--- src/rtl/apb_req_arbiter.sv ---
// Round-robin arbiter that shares one APB slave port between NO_REQ requesters, with a PREADY watchdog.
// Zero-wait transfer: accept T, SETUP T+1, ACCESS T+2, response T+3; requesters back up on req_ready.
module apb_req_arbiter #(
    parameter int DATA_WIDTH = 32,
    parameter int ADDR_WIDTH = 32,
    parameter int NO_REQ     = 4,
    parameter int TIMEOUT    = 16
) (
    input  logic                         PCLK,
    input  logic                         PRESET,
    input  logic [NO_REQ-1:0]            req_valid,
    input  logic [NO_REQ-1:0]            req_write,
    input  logic [NO_REQ*ADDR_WIDTH-1:0] req_addr,
    input  logic [NO_REQ*DATA_WIDTH-1:0] req_wdata,
    output logic [NO_REQ-1:0]            req_ready,
    output logic [NO_REQ-1:0]            rsp_valid,
    output logic [DATA_WIDTH-1:0]        rsp_rdata,
    output logic                         rsp_err,
    output logic                         rsp_timeout,
    output logic                         PSELx,
    output logic                         PENABLE,
    output logic                         PWRITE,
    output logic [ADDR_WIDTH-1:0]        PADDR,
    output logic [DATA_WIDTH-1:0]        PWDATA,
    input  logic                         PREADY,
    input  logic [DATA_WIDTH-1:0]        PRDATA,
    input  logic                         PSLVERR
);
    localparam int IDX_W = (NO_REQ > 1) ? $clog2(NO_REQ) : 1;
    localparam int CNT_W = (TIMEOUT > 0) ? $clog2(TIMEOUT + 1) : 1;

    localparam logic [1:0] ST_IDLE   = 2'd0;
    localparam logic [1:0] ST_SETUP  = 2'd1;
    localparam logic [1:0] ST_ACCESS = 2'd2;

    localparam logic [CNT_W-1:0] CNT_LAST = (TIMEOUT > 0) ? CNT_W'(TIMEOUT - 1) : '0;
    localparam logic [IDX_W-1:0] IDX_LAST = IDX_W'(NO_REQ - 1);

    logic [1:0]            state_q, state_d;
    logic [IDX_W-1:0]      ptr_q, ptr_d;
    logic [IDX_W-1:0]      owner_q, owner_d;
    logic [CNT_W-1:0]      cnt_q, cnt_d;
    logic [ADDR_WIDTH-1:0] addr_q, addr_d;
    logic [DATA_WIDTH-1:0] wdata_q, wdata_d;
    logic                  write_q, write_d;
    logic [NO_REQ-1:0]     rsp_valid_q, rsp_valid_d;
    logic [DATA_WIDTH-1:0] rsp_rdata_q, rsp_rdata_d;
    logic                  rsp_err_q, rsp_err_d;
    logic                  rsp_timeout_q, rsp_timeout_d;

    logic                  found;
    logic [IDX_W-1:0]      win;
    logic [IDX_W:0]        j;
    logic [IDX_W-1:0]      ptr_next;

    // First pending requester at or above the pointer, wrapping modulo NO_REQ.
    always_comb begin
        found = 1'b0;
        win   = ptr_q;
        j     = '0;
        for (int k = 0; k < NO_REQ; k++) begin
            j = {1'b0, ptr_q} + (IDX_W + 1)'(k);
            if (j >= (IDX_W + 1)'(NO_REQ)) begin
                j = j - (IDX_W + 1)'(NO_REQ);
            end
            if (!found && req_valid[j[IDX_W-1:0]]) begin
                found = 1'b1;
                win   = j[IDX_W-1:0];
            end
        end
    end

    always_comb begin
        req_ready = '0;
        if (!PRESET && state_q == ST_IDLE && found) begin
            req_ready[win] = 1'b1;
        end
    end

    assign ptr_next = (owner_q == IDX_LAST) ? '0 : owner_q + IDX_W'(1);

    always_comb begin
        state_d       = state_q;
        ptr_d         = ptr_q;
        owner_d       = owner_q;
        cnt_d         = cnt_q;
        addr_d        = addr_q;
        wdata_d       = wdata_q;
        write_d       = write_q;
        rsp_valid_d   = '0;
        rsp_rdata_d   = rsp_rdata_q;
        rsp_err_d     = rsp_err_q;
        rsp_timeout_d = rsp_timeout_q;
        case (state_q)
            ST_IDLE: begin
                if (found) begin
                    state_d = ST_SETUP;
                    owner_d = win;
                    cnt_d   = '0;
                    addr_d  = req_addr[int'(win)*ADDR_WIDTH +: ADDR_WIDTH];
                    wdata_d = req_wdata[int'(win)*DATA_WIDTH +: DATA_WIDTH];
                    write_d = req_write[win];
                end
            end
            ST_SETUP: begin
                state_d = ST_ACCESS;
            end
            ST_ACCESS: begin
                if (PREADY) begin
                    state_d              = ST_IDLE;
                    ptr_d                = ptr_next;
                    rsp_valid_d[owner_q] = 1'b1;
                    rsp_rdata_d          = write_q ? '0 : PRDATA;
                    rsp_err_d            = PSLVERR;
                    rsp_timeout_d        = 1'b0;
                end else if (TIMEOUT != 0 && cnt_q == CNT_LAST) begin
                    // Slave never answered: abort and report instead of hanging the bus.
                    state_d              = ST_IDLE;
                    ptr_d                = ptr_next;
                    rsp_valid_d[owner_q] = 1'b1;
                    rsp_rdata_d          = '0;
                    rsp_err_d            = 1'b1;
                    rsp_timeout_d        = 1'b1;
                end else begin
                    cnt_d = cnt_q + CNT_W'(1);
                end
            end
            default: begin
                state_d = ST_IDLE;
            end
        endcase
    end

    always_ff @(posedge PCLK or posedge PRESET) begin
        if (PRESET) begin
            state_q       <= ST_IDLE;
            ptr_q         <= '0;
            owner_q       <= '0;
            cnt_q         <= '0;
            addr_q        <= '0;
            wdata_q       <= '0;
            write_q       <= 1'b0;
            rsp_valid_q   <= '0;
            rsp_rdata_q   <= '0;
            rsp_err_q     <= 1'b0;
            rsp_timeout_q <= 1'b0;
        end else begin
            state_q       <= state_d;
            ptr_q         <= ptr_d;
            owner_q       <= owner_d;
            cnt_q         <= cnt_d;
            addr_q        <= addr_d;
            wdata_q       <= wdata_d;
            write_q       <= write_d;
            rsp_valid_q   <= rsp_valid_d;
            rsp_rdata_q   <= rsp_rdata_d;
            rsp_err_q     <= rsp_err_d;
            rsp_timeout_q <= rsp_timeout_d;
        end
    end

    assign PSELx       = (state_q != ST_IDLE);
    assign PENABLE     = (state_q == ST_ACCESS);
    assign PWRITE      = write_q;
    assign PADDR       = addr_q;
    assign PWDATA      = wdata_q;
    assign rsp_valid   = rsp_valid_q;
    assign rsp_rdata   = rsp_rdata_q;
    assign rsp_err     = rsp_err_q;
    assign rsp_timeout = rsp_timeout_q;

endmodule
--- config.mk ---
export PLATFORM = asap7
export DESIGN_NAME = apb_req_arbiter
export DESIGN_NICKNAME = d
export VERILOG_FILES = /design/src/rtl/apb_req_arbiter.sv
export SDC_FILE = /design/constraint.sdc
export NUM_CORES = 1
export LEC_CHECK = 0
export BUFFER_PORTS_ARGS = -buffer_cell BUFx4_ASAP7_75t_R
export CAP_MARGIN = 30
export CELL_PAD_IN_SITES_DETAIL_PLACEMENT = 0
export CELL_PAD_IN_SITES_GLOBAL_PLACEMENT = 1
export CORE_ASPECT_RATIO = 1.4
export CORE_MARGIN = 2
export CORE_UTILIZATION = 39
export CORNER = TC
export DETAILED_ROUTE_END_ITERATION = 16
export PLACE_DENSITY = 0.89
export SYNTH_ARGS = -nofsm -noshare
export SYNTH_HDL_FRONTEND = slang
export SYNTH_SLANG_ARGS = --single-unit
--- constraint.sdc ---
# times in ps, capacitances in fF
create_clock -name PCLK -period 980 [get_ports PCLK]
set_clock_uncertainty 15 [all_clocks]
set_input_delay 98 -clock PCLK [delete_from_list [all_inputs] [get_ports PCLK]]
set_output_delay 98 -clock PCLK [all_outputs]
set_load 0.5 [all_outputs]
After elaboration in Yosys (flattened, before gate mapping):

Cells that the tools add are included.
W data, S select, Z words.

* add/subtract/negate cells: 9
* order comparisons: 12
* equality and inequality tests: 8
* shift-type cells: 2
* mux-type cells: 47
* reduce and logical (&&, ||, !) cells: 19

Operators by type and width (count)
* $shiftx A128 B8 Y32: 2
* $mux W32: 3
* $mux W2: 14
* $lt A2 B3 Y1 const B: 6
* $mux W4: 4
* $mux W5: 3
* $mux W1: 14
* $bmux W1 S2: 5
* $pmux W5 S2: 1
* $ge A3 B3 Y1 const B: 3
* $sub A2 B1 Y2 const B: 4
* $logic_and A1 B1 Y1: 7
* $add A2 B2 Y3 const B: 2
* $ne A2 B2 Y1 const B: 3
* $pmux W2 S3: 1
* $reduce_and A2 Y1: 3
* $reduce_bool A2 Y1: 3
* $add A5 B1 Y5 const B: 1
* $eq A5 B4 Y1 const B: 1
* $demux W1 S2: 2
* $eq A2 B2 Y1 const B: 2
* $ge A2 B1 Y1 const B: 2
* $logic_not A1 Y1: 4
* $reduce_and A4 Y1: 1
* 6 further kinds: 6

* register bits after elaboration: 114
* bits of input ports: 300
* output and inout bits: 109
* word-level logic and storage cells: 108

Depth between registers and ports, before layout:

Gate-level depths: netlist of the first run.

* word-level depth: 19
* mapped depth: 9
* gate-level depth less buffers: 7

Worst setup path after synthesis of the first run:

No wires, ideal clock.

* kind: in2out
* start: in PRESET
* end: out req_ready[2]
* data arrival time: 530.6 ps
* setup slack: 336.4 ps
* cell stages on the path: 3
* path buffers: 0
* path through: INVx1 -> AND2x2 -> AND3x1

* word-level cells in the longest chain between the ends: 4

RTL lines
* start: declaration: line 10 `input logic PRESET,`
* $logic_not A1 Y1 (no source line)
* $logic_and A1 B1 Y1 (2 in a row): line 75 `if (!PRESET && state_q == ST_IDLE && found) begin`
* $mux W4: line 75
* end: declaration: line 15 `output logic [NO_REQ-1:0] req_ready,`

Every way passes these cells.

Final worst setup path of the first run:

* start: reg ptr_q[0]
* end: out req_ready[1]

* word-level cells in the longest chain between the ends: 19
* elaborated cells between the ends (all ways): 44
* classes of those cells: 7 x add/sub; 6 x order compare; 23 x mux; 8 x reduce/logical

RTL lines
* start: declaration: line 40 `logic [IDX_W-1:0] ptr_q, ptr_d;`
* start signal: assignment: line 149 `ptr_q <= ptr_d;`
* branches (longest 18 deep; another with $add A2 B1 Y3)
* $mux W4 *: line 75

Every way passes the cells marked *. The select of a mux whose other input is x is not followed.

==> results of run 1 <==
==> worst max-delay path: stages (launching register included) <==
cell and delay (ps):
DFFASRHQNx1 85, AO22x1 45, NAND2x1 18, BUFx3 75
NAND2x1 32, OR3x1 38, INVx1 11, BUFx4 24
==> cells by family (layout without fill, tap and decap cells) <==
group,count (synthesis),in the layout
AO/OA/AOI/OAI,379,379
XOR/XNOR,2,2
buffers and inverters,213,575
flip-flops,114,114
other,1,114
AND/OR/NAND/NOR,201,201
==> flip-flops by register name, indices dropped and copies added, names as in the netlist <==
| name | cells |
|---|---|
| PADDR | 32 |
| PWDATA | 32 |
| PWRITE | 1 |
| cnt_q | 5 |
| owner_q | 2 |
| ptr_q | 2 |
| rsp_err | 1 |
| rsp_rdata | 32 |
| rsp_timeout | 1 |
| rsp_valid | 4 |
| state_q | 2 |
==> where the power goes <==
group | internal, mW | leakage (nW) | switching [mW]
logic | 0.295 | 106 | 0.233
registers | 0.223 | 19.9 | 0.0242
clock network | 0.0869 | 7.15 | 0.0678
==> per-layer routing <==
layer	wire (µm)	share of wire [%]	up-vias	global-route usage, %
M6	0	0	6	0
M4	727	18	249	9.112
M3	1579	39	865	18.06
M5	508	12	6	7.937
M2	1258	31	5506	20.50
M7	0	0	-	0
M1	-	-	3972	-
==> synth_stat cells <==
cell type / count / area [µm²]
NAND3x1: 1 / 0.1604
AO221x1: 1 / 0.1458
OR2x2: 5 / 0.4374
INVx1: 121 / 5.293
AOI22x1: 2 / 0.2916
OAI22x1: 1 / 0.1458
BUFx4f: 3 / 0.3499
DFFASRHQNx1: 114 / 43.22
BUFx6f: 8 / 1.166
AND4x1: 1 / 0.1021
BUFx3: 7 / 0.6124
OA21x2: 4 / 0.4082
OA211x2: 67 / 7.815
XOR2x2: 2 / 0.3208
OA22x2: 1 / 0.1458
AO32x1: 2 / 0.2333
OR3x1: 135 / 11.81
AO21x1: 297 / 25.98
OR4x1: 1 / 0.1021
INVx2: 1 / 0.05832
NAND2x1: 8 / 0.6998
AND3x1: 38 / 3.324
AND2x2: 10 / 0.8748
TIEHIx1: 1 / 0.04374
AOI21x1: 2 / 0.2333
BUFx2: 73 / 5.322
NOR2x1: 2 / 0.1750
OAI21x1: 1 / 0.1166
AO22x1: 1 / 0.1312
==> cell type report <==
type | instances | area (µm²) | area share [%]
Inverter | 122 | 5.380 | 3.364
Tap cell | 144 | 4.199 | 2.626
Clock inverter | 13 | 1.239 | 0.7749
Clock buffer | 19 | 3.776 | 2.361
Timing Repair Buffer | 421 | 43.48 | 27.19
Multi-Input combinational cell | 582 | 53.65 | 33.55
Sequential cell | 114 | 43.22 | 27.02
Tie cell | 114 | 4.986 | 3.118
==> final timing paths <==
| path | end | cells past startpoint | slack (ps) | startpoint |
|---|---|---|---|---|
| setup / recovery | req_ready[1] | 7 | 413 | ptr_q[0] |
| hold / removal | rsp_timeout | 2 | 21 | PREADY |
| setup reg to reg | PWDATA[25] | 6 | 465 | ptr_q[0] |
| hold reg to reg | rsp_timeout | 1 | 45 | rsp_timeout |
| max in group asynchronous | rsp_rdata[29] | 4 | 739 | PRESET |
| min in group asynchronous | PADDR[20] | 2 | 38 | PRESET |
==> per-stage QoR <==
step	setup slack [ps]	utilization, %	instances	hold slack (ps)	power (mW)
2_1_floorplan	336.4	-	1023	42.37	0.6208
3_3_place_gp	453.5	56.22	1495	44.92	0.7745
3_5_place_dp	451.3	56.22	1495	45.02	0.7778
4_1_cts	422.5	58.05	1527	16.48	0.9329
5_1_grt	397.1	58.37	1529	13.94	0.9682
6_report	413.4	58.37	1529	21.27	0.9296
==> metrics, run 1 <==
status=completed; Tmin final=566.6 ps; final worst-path cycle share=57.82%; Design Area, Final=159.9 µm²; syn_area_per_cell=0.1206 µm²; post-synthesis simple-gate area fraction=16.12%; filler cell count=1,567; Iter 0 DRT Violations=174; DP Area=154.0 µm²; RePlAce Congestion=0.5724; area grow syn2layout=45.77%; largest net degree at the start of global routing=87; clk slew on worst S/H paths=15 ps; Worst slew margin=21.49%; Root Driver=BUFx4; Compound-Gate Fraction of Synth Area=32.49%; CTS Hold Buffers Added=0; Ys Warns=1; I/O Buffers=408; max_cap viols=0; P_leak=133.5 nW; sequential-to-total area share from yosys stat=39.39%; HP Class=input pin to flop; die area=433.4 µm²; DRT antenna net count=0; crit path max fanout=81; crit start category=flop; Pre-antenna DRT Iters=4; post-CTS setup buffers=0; Worst Path Arrival=454 ps; row cnt=72; CTS tree=built; largest family of logic cells by synthesized area=compound AO/OA/AOI/OAI gates; H-tree lvl count=4; CP endpoint kind=output pin; most common cell after layout, fill and taps aside=BUFx4; RSZ-0062 raised after global routing=false; # DRC=0; post-synthesis register bit count=114; DR WL/cell=2.664 µm; vias per inst=6.935; worst-margin pin slew=251.2 ps; dpl hpwl=3.069 mm; via count=10.60k; Cell Area, Synth=109.7 µm²; Initial Utilization=40.04%; Adder-Cell Fraction of Synth Area=0%; most frequent cells in the layout=BUFx4, AO21x1, OR3x1, INVx1; post-synth cell types=29; total track usage=11.03%; Die H=23.85 µm; setup TNS=0 ps; Final nets=1,672; CTS max path bufs=2; Die Span X=18.18 µm; pwr/cell area=5812 nW/µm²; Worst VDD drop=0.001595 V; Syn Inst Count=910; first-pass GRT wire length=5.888 mm; CTS resizes=0; core box area=274.0 µm²; share of layout cells above drive strength 1=39.28%; fmax=1765 MHz; global route total overflow=0; vias in the first global route=9,878; Slew Limit Fails=0; Final Hold Viols=0; clock latency on the worst-skew pair=84 ps; Clock Sinks=114; xor and xnor fraction of the mapped netlist area=0.2924%; cts bufs inserted=17; WS Path Type=flop to output pin; diode count=0; Final setup viols=0; wirelength, routed=4.074 mm; CP required=867 ps; num ports=409
Power figures use the tool's default switching activity.
==> run 2, diff against run 1 <==
--- a/config.mk
+++ b/config.mk
@@ -5,16 +5,17 @@
 export SDC_FILE = /design/constraint.sdc
 export NUM_CORES = 1
 export LEC_CHECK = 0
+export ABC_AREA = 1
 export BUFFER_PORTS_ARGS = -buffer_cell BUFx4_ASAP7_75t_R
 export CAP_MARGIN = 30
 export CELL_PAD_IN_SITES_DETAIL_PLACEMENT = 0
 export CELL_PAD_IN_SITES_GLOBAL_PLACEMENT = 1
 export CORE_ASPECT_RATIO = 1.4
 export CORE_MARGIN = 2
-export CORE_UTILIZATION = 39
+export CORE_UTILIZATION = 35
 export CORNER = TC
 export DETAILED_ROUTE_END_ITERATION = 16
-export PLACE_DENSITY = 0.89
+export PLACE_DENSITY = 0.79
 export SYNTH_ARGS = -nofsm -noshare
 export SYNTH_HDL_FRONTEND = slang
 export SYNTH_SLANG_ARGS = --single-unit
==> constraint.sdc (replaced) <==
# times in ps, capacitances in fF
create_clock -name PCLK -period 500 [get_ports PCLK]
set_clock_uncertainty 15 [all_clocks]
set_input_delay 50 -clock PCLK [delete_from_list [all_inputs] [get_ports PCLK]]
set_output_delay 50 -clock PCLK [all_outputs]
set_load 0.5 [all_outputs]
==> metrics, run 2 <==
crit start category=flop; Pre-antenna DRT Iters=5 (+1); total track usage=9.778% (-1.3 points); Clock Sinks=114 (unchanged); Slew Limit Fails=0 (unchanged); worst-margin pin slew=246.0 ps (-5.257 ps); CP peak stage delay=73 ps (-12 ps); # DRC=0 (unchanged); area grow syn2layout=45.37%; cts bufs inserted=17 (unchanged); Final setup viols=0 (unchanged); largest net degree at the start of global routing=66 (-24%); largest area contributor in the netlist=DFFASRHQNx1; Critical Path Start=ptr_q[0]; Buf+Inv Stages, Crit Path=5 (+2); crit path max fanout=51 (-37%); most common cell after layout, fill and taps aside=BUFx4; Syn Inst Count=1,119 (+23%); Final nets=2,008 (+20%); core box area=397.0 µm² (+45%); I/O Buffers=408 (unchanged); setup TNS=0 ps (unchanged); vias per inst=6.469 (-6.7%); post-synthesis register bit count=114 (unchanged); top cells by area, synth=DFFASRHQNx1, OAI21x1, NAND3x1; sequential-to-total area share from yosys stat=30.58% (-8.8 points); CP required=543 ps (-324 ps); Setup WS post-layout=6.749 ps (-406.6 ps); CP endpoint kind=flop; post-synth cell types=28 (-3.4%); reg2reg end=PADDR[11]; worst min-delay path startpoint=req_wdata[114]; Die Span X=20.98 µm (+15%); H-tree lvl count=4 (unchanged); R2R Setup Slk=7 ps (-459 ps); diode count=0 (unchanged); pre-CTS setup slack=16.35 ps (-434.9 ps); Root Driver=BUFx8; num ports=409 (unchanged); via count=12.25k (+16%); DR WL/cell=2.516 µm (-5.6%); max_cap viols=0 (unchanged); clk slew on worst S/H paths=14 ps (-2 ps); final worst-path cycle share=98.65%; Worst slew margin=23.13% (+1.6 points); fmax=2027 MHz; cell mode on critical path=NAND2x2; CP Depth=14 (+7); Worst path slowest cell=DFFASRHQNx1; wirelength, routed=4.765 mm (+17%); vias in the first global route=11.64k (+18%); HP Class=input pin to flop; CP endpoint=PADDR[11]; CP delay by family, top=buffers and inverters; Worst Path Arrival=536 ps (+83 ps); Iter 0 DRT Violations=163 (-6.3%); CTS tree=built; prevailing post-synth register cell=DFFASRHQNx1; r2r startpoint=ptr_q[0]; Die H=27.78 µm (+16%); top cells by count, synth=OAI21x1, NAND2x1, INVx1, DFFASRHQNx1, NAND3x1; Ys Warns=1 (unchanged); most frequent cells in the layout=BUFx4, OAI21x1, NAND2x1, INVx1; Cell Area, Synth=141.3 µm² (+29%); RSZ-0062 raised after global routing=true; Core Util, Final=51.75% (-6.6 points); clock latency on the worst-skew pair=79 ps (-5 ps); Initial Utilization=35.60% (-4.4 points); Tmin final=493.3 ps; status=completed; WS Path Type=flop to flop; RePlAce Congestion=0.5759 (+0.61%); Cell Chain, Critical Path=BUFx3, XNOR2x2, OAI21x1, NAND2x2, BUFx3, NAND3x2, NAND2x2, NAND2x2, BUFx6f, BUFx10, AND3x1, OAI21x1, AOI21x1, BUFx2; post-synth top area share=30.58% (-8.8 points); DP Area=189.2 µm² (+23%); row cnt=87 (+21%); dpl hpwl=3.708 mm (+21%); first-pass GRT wire length=7.016 mm (+19%); Final Hold Viols=0 (unchanged); worst r2r path cells=14 (+8); DRT antenna net count=0 (unchanged); die area=582.8 µm² (+34%); Design Area, Final=205.4 µm² (+28%); syn_area_per_cell=0.1263 µm² (+4.8%); global route total overflow=0 (unchanged); share of layout cells above drive strength 1=39.94% (+0.66 points); share of flip-flops with an asynchronous set or reset=100.0% (unchanged); count leader, synth=OAI21x1; CTS max path bufs=2 (unchanged)
run 2: cell count changes after synthesis, moves of 96 or more:
cell	previous run	this run
AO21x1	297	39
NAND2x1	8	168
NAND3x1	1	97
OAI21x1	1	175
OR3x1	135	1
run 2: worst min-delay path by stage:
stage / to / slack (ps) / depth (start not counted)
after CTS: PADDR[9] / 0.05 / 4
after global placement: rsp_err / 42 / 1
final: PWDATA[18] / 4 / 5
after global routing: PADDR[6] / 0.5 / 4
after floorplan: rsp_err / 40 / 1
after detailed placement: rsp_err / 43 / 1
run 2: metrics by stage:
| stage | hold slack [ps] | std cells |
|---|---|---|
| 2_1_floorplan | 40.38 | 1232 |
| 3_3_place_gp | 42.40 | 1754 |
| 3_5_place_dp | 42.63 | 1754 |
| 4_1_cts | 0.05226 | 1888 |
| 5_1_grt | 0.4939 | 1894 |
| 6_report | 3.879 | 1894 |
run 2: logic make-up after synthesis:
group                     share of synthesized area (%)
AOI/OAI and AO/OA                                 23.50
xor gates and xnor gates                         0.2270
other                                           0.03095
and+or+nand+nor                                   35.63
buffers and inverters                             10.03
DFF                                               30.58
run 2: what timing repair did:
action / CTS / global route
setup buffers: 14 / 5
pin swaps: 6 / 14
setup endpoints to repair: 4 / 24
endpoints found under the hold margin: 82 / 1
hold buffers: 89 / 1
gates resized for setup: 2 / 11
run 2: worst register-to-register path, stage delays in order, from the launching register on:
cell and delay (ps):
DFFASRHQNx1 73, BUFx3 28, XNOR2x2 43, OAI21x1 16
NAND2x2 19, BUFx3 25, NAND3x2 16, NAND2x2 14
NAND2x2 19, BUFx6f 25, BUFx10 31, AND3x1 102
OAI21x1 13, AOI21x1 15, BUFx2 19
run 2: area by class of cell:
cell class / count / area (µm²)
Inverter: 133 / 5.905
Multi-Input combinational cell: 777 / 84.40
Clock inverter: 12 / 1.618
Timing Repair Buffer: 551 / 54.53
Sequential cell: 114 / 43.22
Tie cell: 114 / 4.986
Clock buffer: 19 / 5.715
Tap cell: 174 / 5.074
Fill cell: 2081 / 191.6
run 2: layer usage:
layer | wire length, µm | global-route usage, % | vias to the layer above
M2 | 1606 | 19.66 | 6524
M1 | - | - | 4710
M5 | 283 | 4.076 | 0
M4 | 764 | 6.364 | 166
M6 | 0 | 0 | 0
M7 | 0 | 0 | -
M3 | 2111 | 18.23 | 853
Power of run 2 is not shown: default switching activity piles up to over one toggle a cycle in this logic, so the estimate is an artifact.
==> run 3, diff against run 2 <==
--- a/config.mk
+++ b/config.mk
@@ -15,7 +15,7 @@
 export CORE_UTILIZATION = 35
 export CORNER = TC
 export DETAILED_ROUTE_END_ITERATION = 16
-export PLACE_DENSITY = 0.79
+export PLACE_DENSITY = 0.89
 export SYNTH_ARGS = -nofsm -noshare
 export SYNTH_HDL_FRONTEND = slang
 export SYNTH_SLANG_ARGS = --single-unit
==> metrics, run 3 (same netlist as run 2, synthesis figures left out) <==
Pre-antenna DRT Iters=4 (-1); DP Area=189.5 µm² (+0.15%); area grow syn2layout=44.62%; via count=12.39k (+1.2%); CP delay by family, top=simple AND/OR/NAND/NOR gates; Cell Chain, Critical Path=BUFx3, NOR2x1, NOR2x1, NAND2x1, OAI21x1, NAND3x2, NOR2x1, INVx1, OAI21x1, AND4x1, BUFx4; R2R Setup Slk=20 ps (+13 ps); pre-CTS setup slack=21.29 ps (+4.947 ps); fmax=2002 MHz (-1.2%); vias in the first global route=11.81k (+1.4%); Final Hold Viols=0 (unchanged); placed cell count=1,752 (-0.11%); HP Class=input pin to flop; Worst Path Arrival=434 ps (-102 ps); cell mode on critical path=NOR2x1; I/O Buffers=408 (unchanged); max_cap viols=0 (unchanged); DR WL/cell=2.501 µm (-0.61%); Iter 0 DRT Violations=202 (+24%); H-tree lvl count=4 (unchanged); Clock Sinks=114 (unchanged); worst min-delay path startpoint=req_wdata[110]; core box area=397.0 µm² (unchanged); dpl hpwl=3.681 mm (-0.73%); worst r2r path cells=13 (-1); Die Span X=20.98 µm (unchanged); CP endpoint kind=output pin; cts bufs inserted=17 (unchanged); CP required=435 ps (-108 ps); CTS max path bufs=2 (unchanged); Setup WS post-layout=0.5733 ps (-6.176 ps); reg2reg end=PADDR[25]; most common cell after layout, fill and taps aside=BUFx4; diode count=0 (unchanged); Die H=27.78 µm (unchanged); status=completed; DRT antenna net count=0 (unchanged); most frequent cells in the layout=BUFx4, OAI21x1, NAND2x1, INVx1; crit path max fanout=8 (-84%); Buf+Inv Stages, Crit Path=3 (-2); wirelength, routed=4.711 mm (-1.1%); clk slew on worst S/H paths=15 ps (about the same); share of layout cells above drive strength 1=39.24% (-0.70 points); WHS Endpoint=PWDATA[14]; Min-Delay Path Depth=5 (unchanged); CP peak stage delay=74 ps (about the same); Worst path slowest cell=DFFASRHQNx1; r2r startpoint=ptr_q[0]; CTS tree=built; Worst slew margin=42.97% (+20 points); Initial Utilization=35.60% (unchanged); global route total overflow=0 (unchanged); Core Util, Final=51.48% (-0.27 points); # DRC=0 (unchanged); largest net degree at the start of global routing=64 (-3.0%); Design Area, Final=204.4 µm² (-0.52%); clock latency on the worst-skew pair=78 ps (about the same); first-pass GRT wire length=6.989 mm (-0.38%); WS Path Type=flop to output pin; worst-margin pin slew=182.5 ps (-63.49 ps); Tmin final=499.4 ps (+6.176 ps); num ports=409 (unchanged); final non-filler cell total=1,884 (-0.53%); total track usage=9.675% (-0.10 points); final worst-path cycle share=99.89% (+1.2 points); row cnt=87 (unchanged); crit start category=flop; RePlAce Congestion=0.5850 (+1.6%); Slew Limit Fails=0 (unchanged); vias per inst=6.579 (+1.7%); RSZ-0062 raised after global routing=true; die area=582.8 µm² (unchanged); Root Driver=BUFx8; Final setup viols=0 (unchanged); Final nets=1,997 (-0.55%)
[run 3: changes by cell type in the layout (fill, tap and decap cells not counted), sizes merged]
| cell | before | now |
|---|---|---|
| INV | 143 | 144 |
| BUF | 570 | 560 |
| CKINVDC | 2 | 1 |
[run 3: repair_timing]
| item | in CTS | in global routing |
|---|---|---|
| resized for setup | 1 | 5 |
| hold endpoints to repair | 103 | 0 |
| pin swaps | 4 | 0 |
| hold buffers | 89 | 0 |
| setup endpoints to repair | 4 | 26 |
| setup buffers | 11 | 0 |
[run 3: worst max-delay path by stage]
stage          cells past startpoint     start  slack, ps            to
2_1_floorplan                     13  ptr_q[0]         76  req_ready[0]
3_3_place_gp                      12  ptr_q[0]         15     PADDR[19]
3_5_place_dp                      13  ptr_q[0]         21    PWDATA[23]
4_1_cts                           12  ptr_q[0]          3  req_ready[2]
5_1_grt                           11  ptr_q[0]        -14  req_ready[2]
6_report                          11  ptr_q[0]        0.6  req_ready[2]
[run 3: tightest hold or removal path: cells and delay by family]
kind / cells / cell delay, ps
buffers and inverters: 1 / 22
and+or+nand+nor: 3 / 30
AOI/OAI and AO/OA: 1 / 9
[run 3: routing by layer]
layer / vias to the layer above / routed length, µm / global-route usage, % / part of all wire, %
M7: - / 0 / 0 / 0
M6: 0 / 0 / 0 / 0
M5: 2 / 348 / 4.797 / 7.4
M4: 192 / 743 / 6.156 / 16
M3: 902 / 2111 / 18.21 / 45
M2: 6606 / 1507 / 18.69 / 32
M1: 4692 / - / - / -
[run 3: area by class of cell]
cell class              instances  area, µm²
clock buffers                  20      5.788
clock inverters                12      1.400
repair buffers                540      54.14
multi-input cells             777      83.89
flip-flops and latches        114      43.22
inverters                     133      5.890
tie cells                     114      4.986
fillers                      1999      192.6
well taps                     174      5.074
[run 3: metrics by stage]
step | setup TNS [ps] | hold WS, ps
floorplan | 0 | 40.38
global route | -50.13 | 0.3556
detailed placement | 0 | 43.17
CTS | 0 | 0.009159
global placement | 0 | 42.34
finish | 0 | 2.272
Power of run 3 is left out for the same reason.
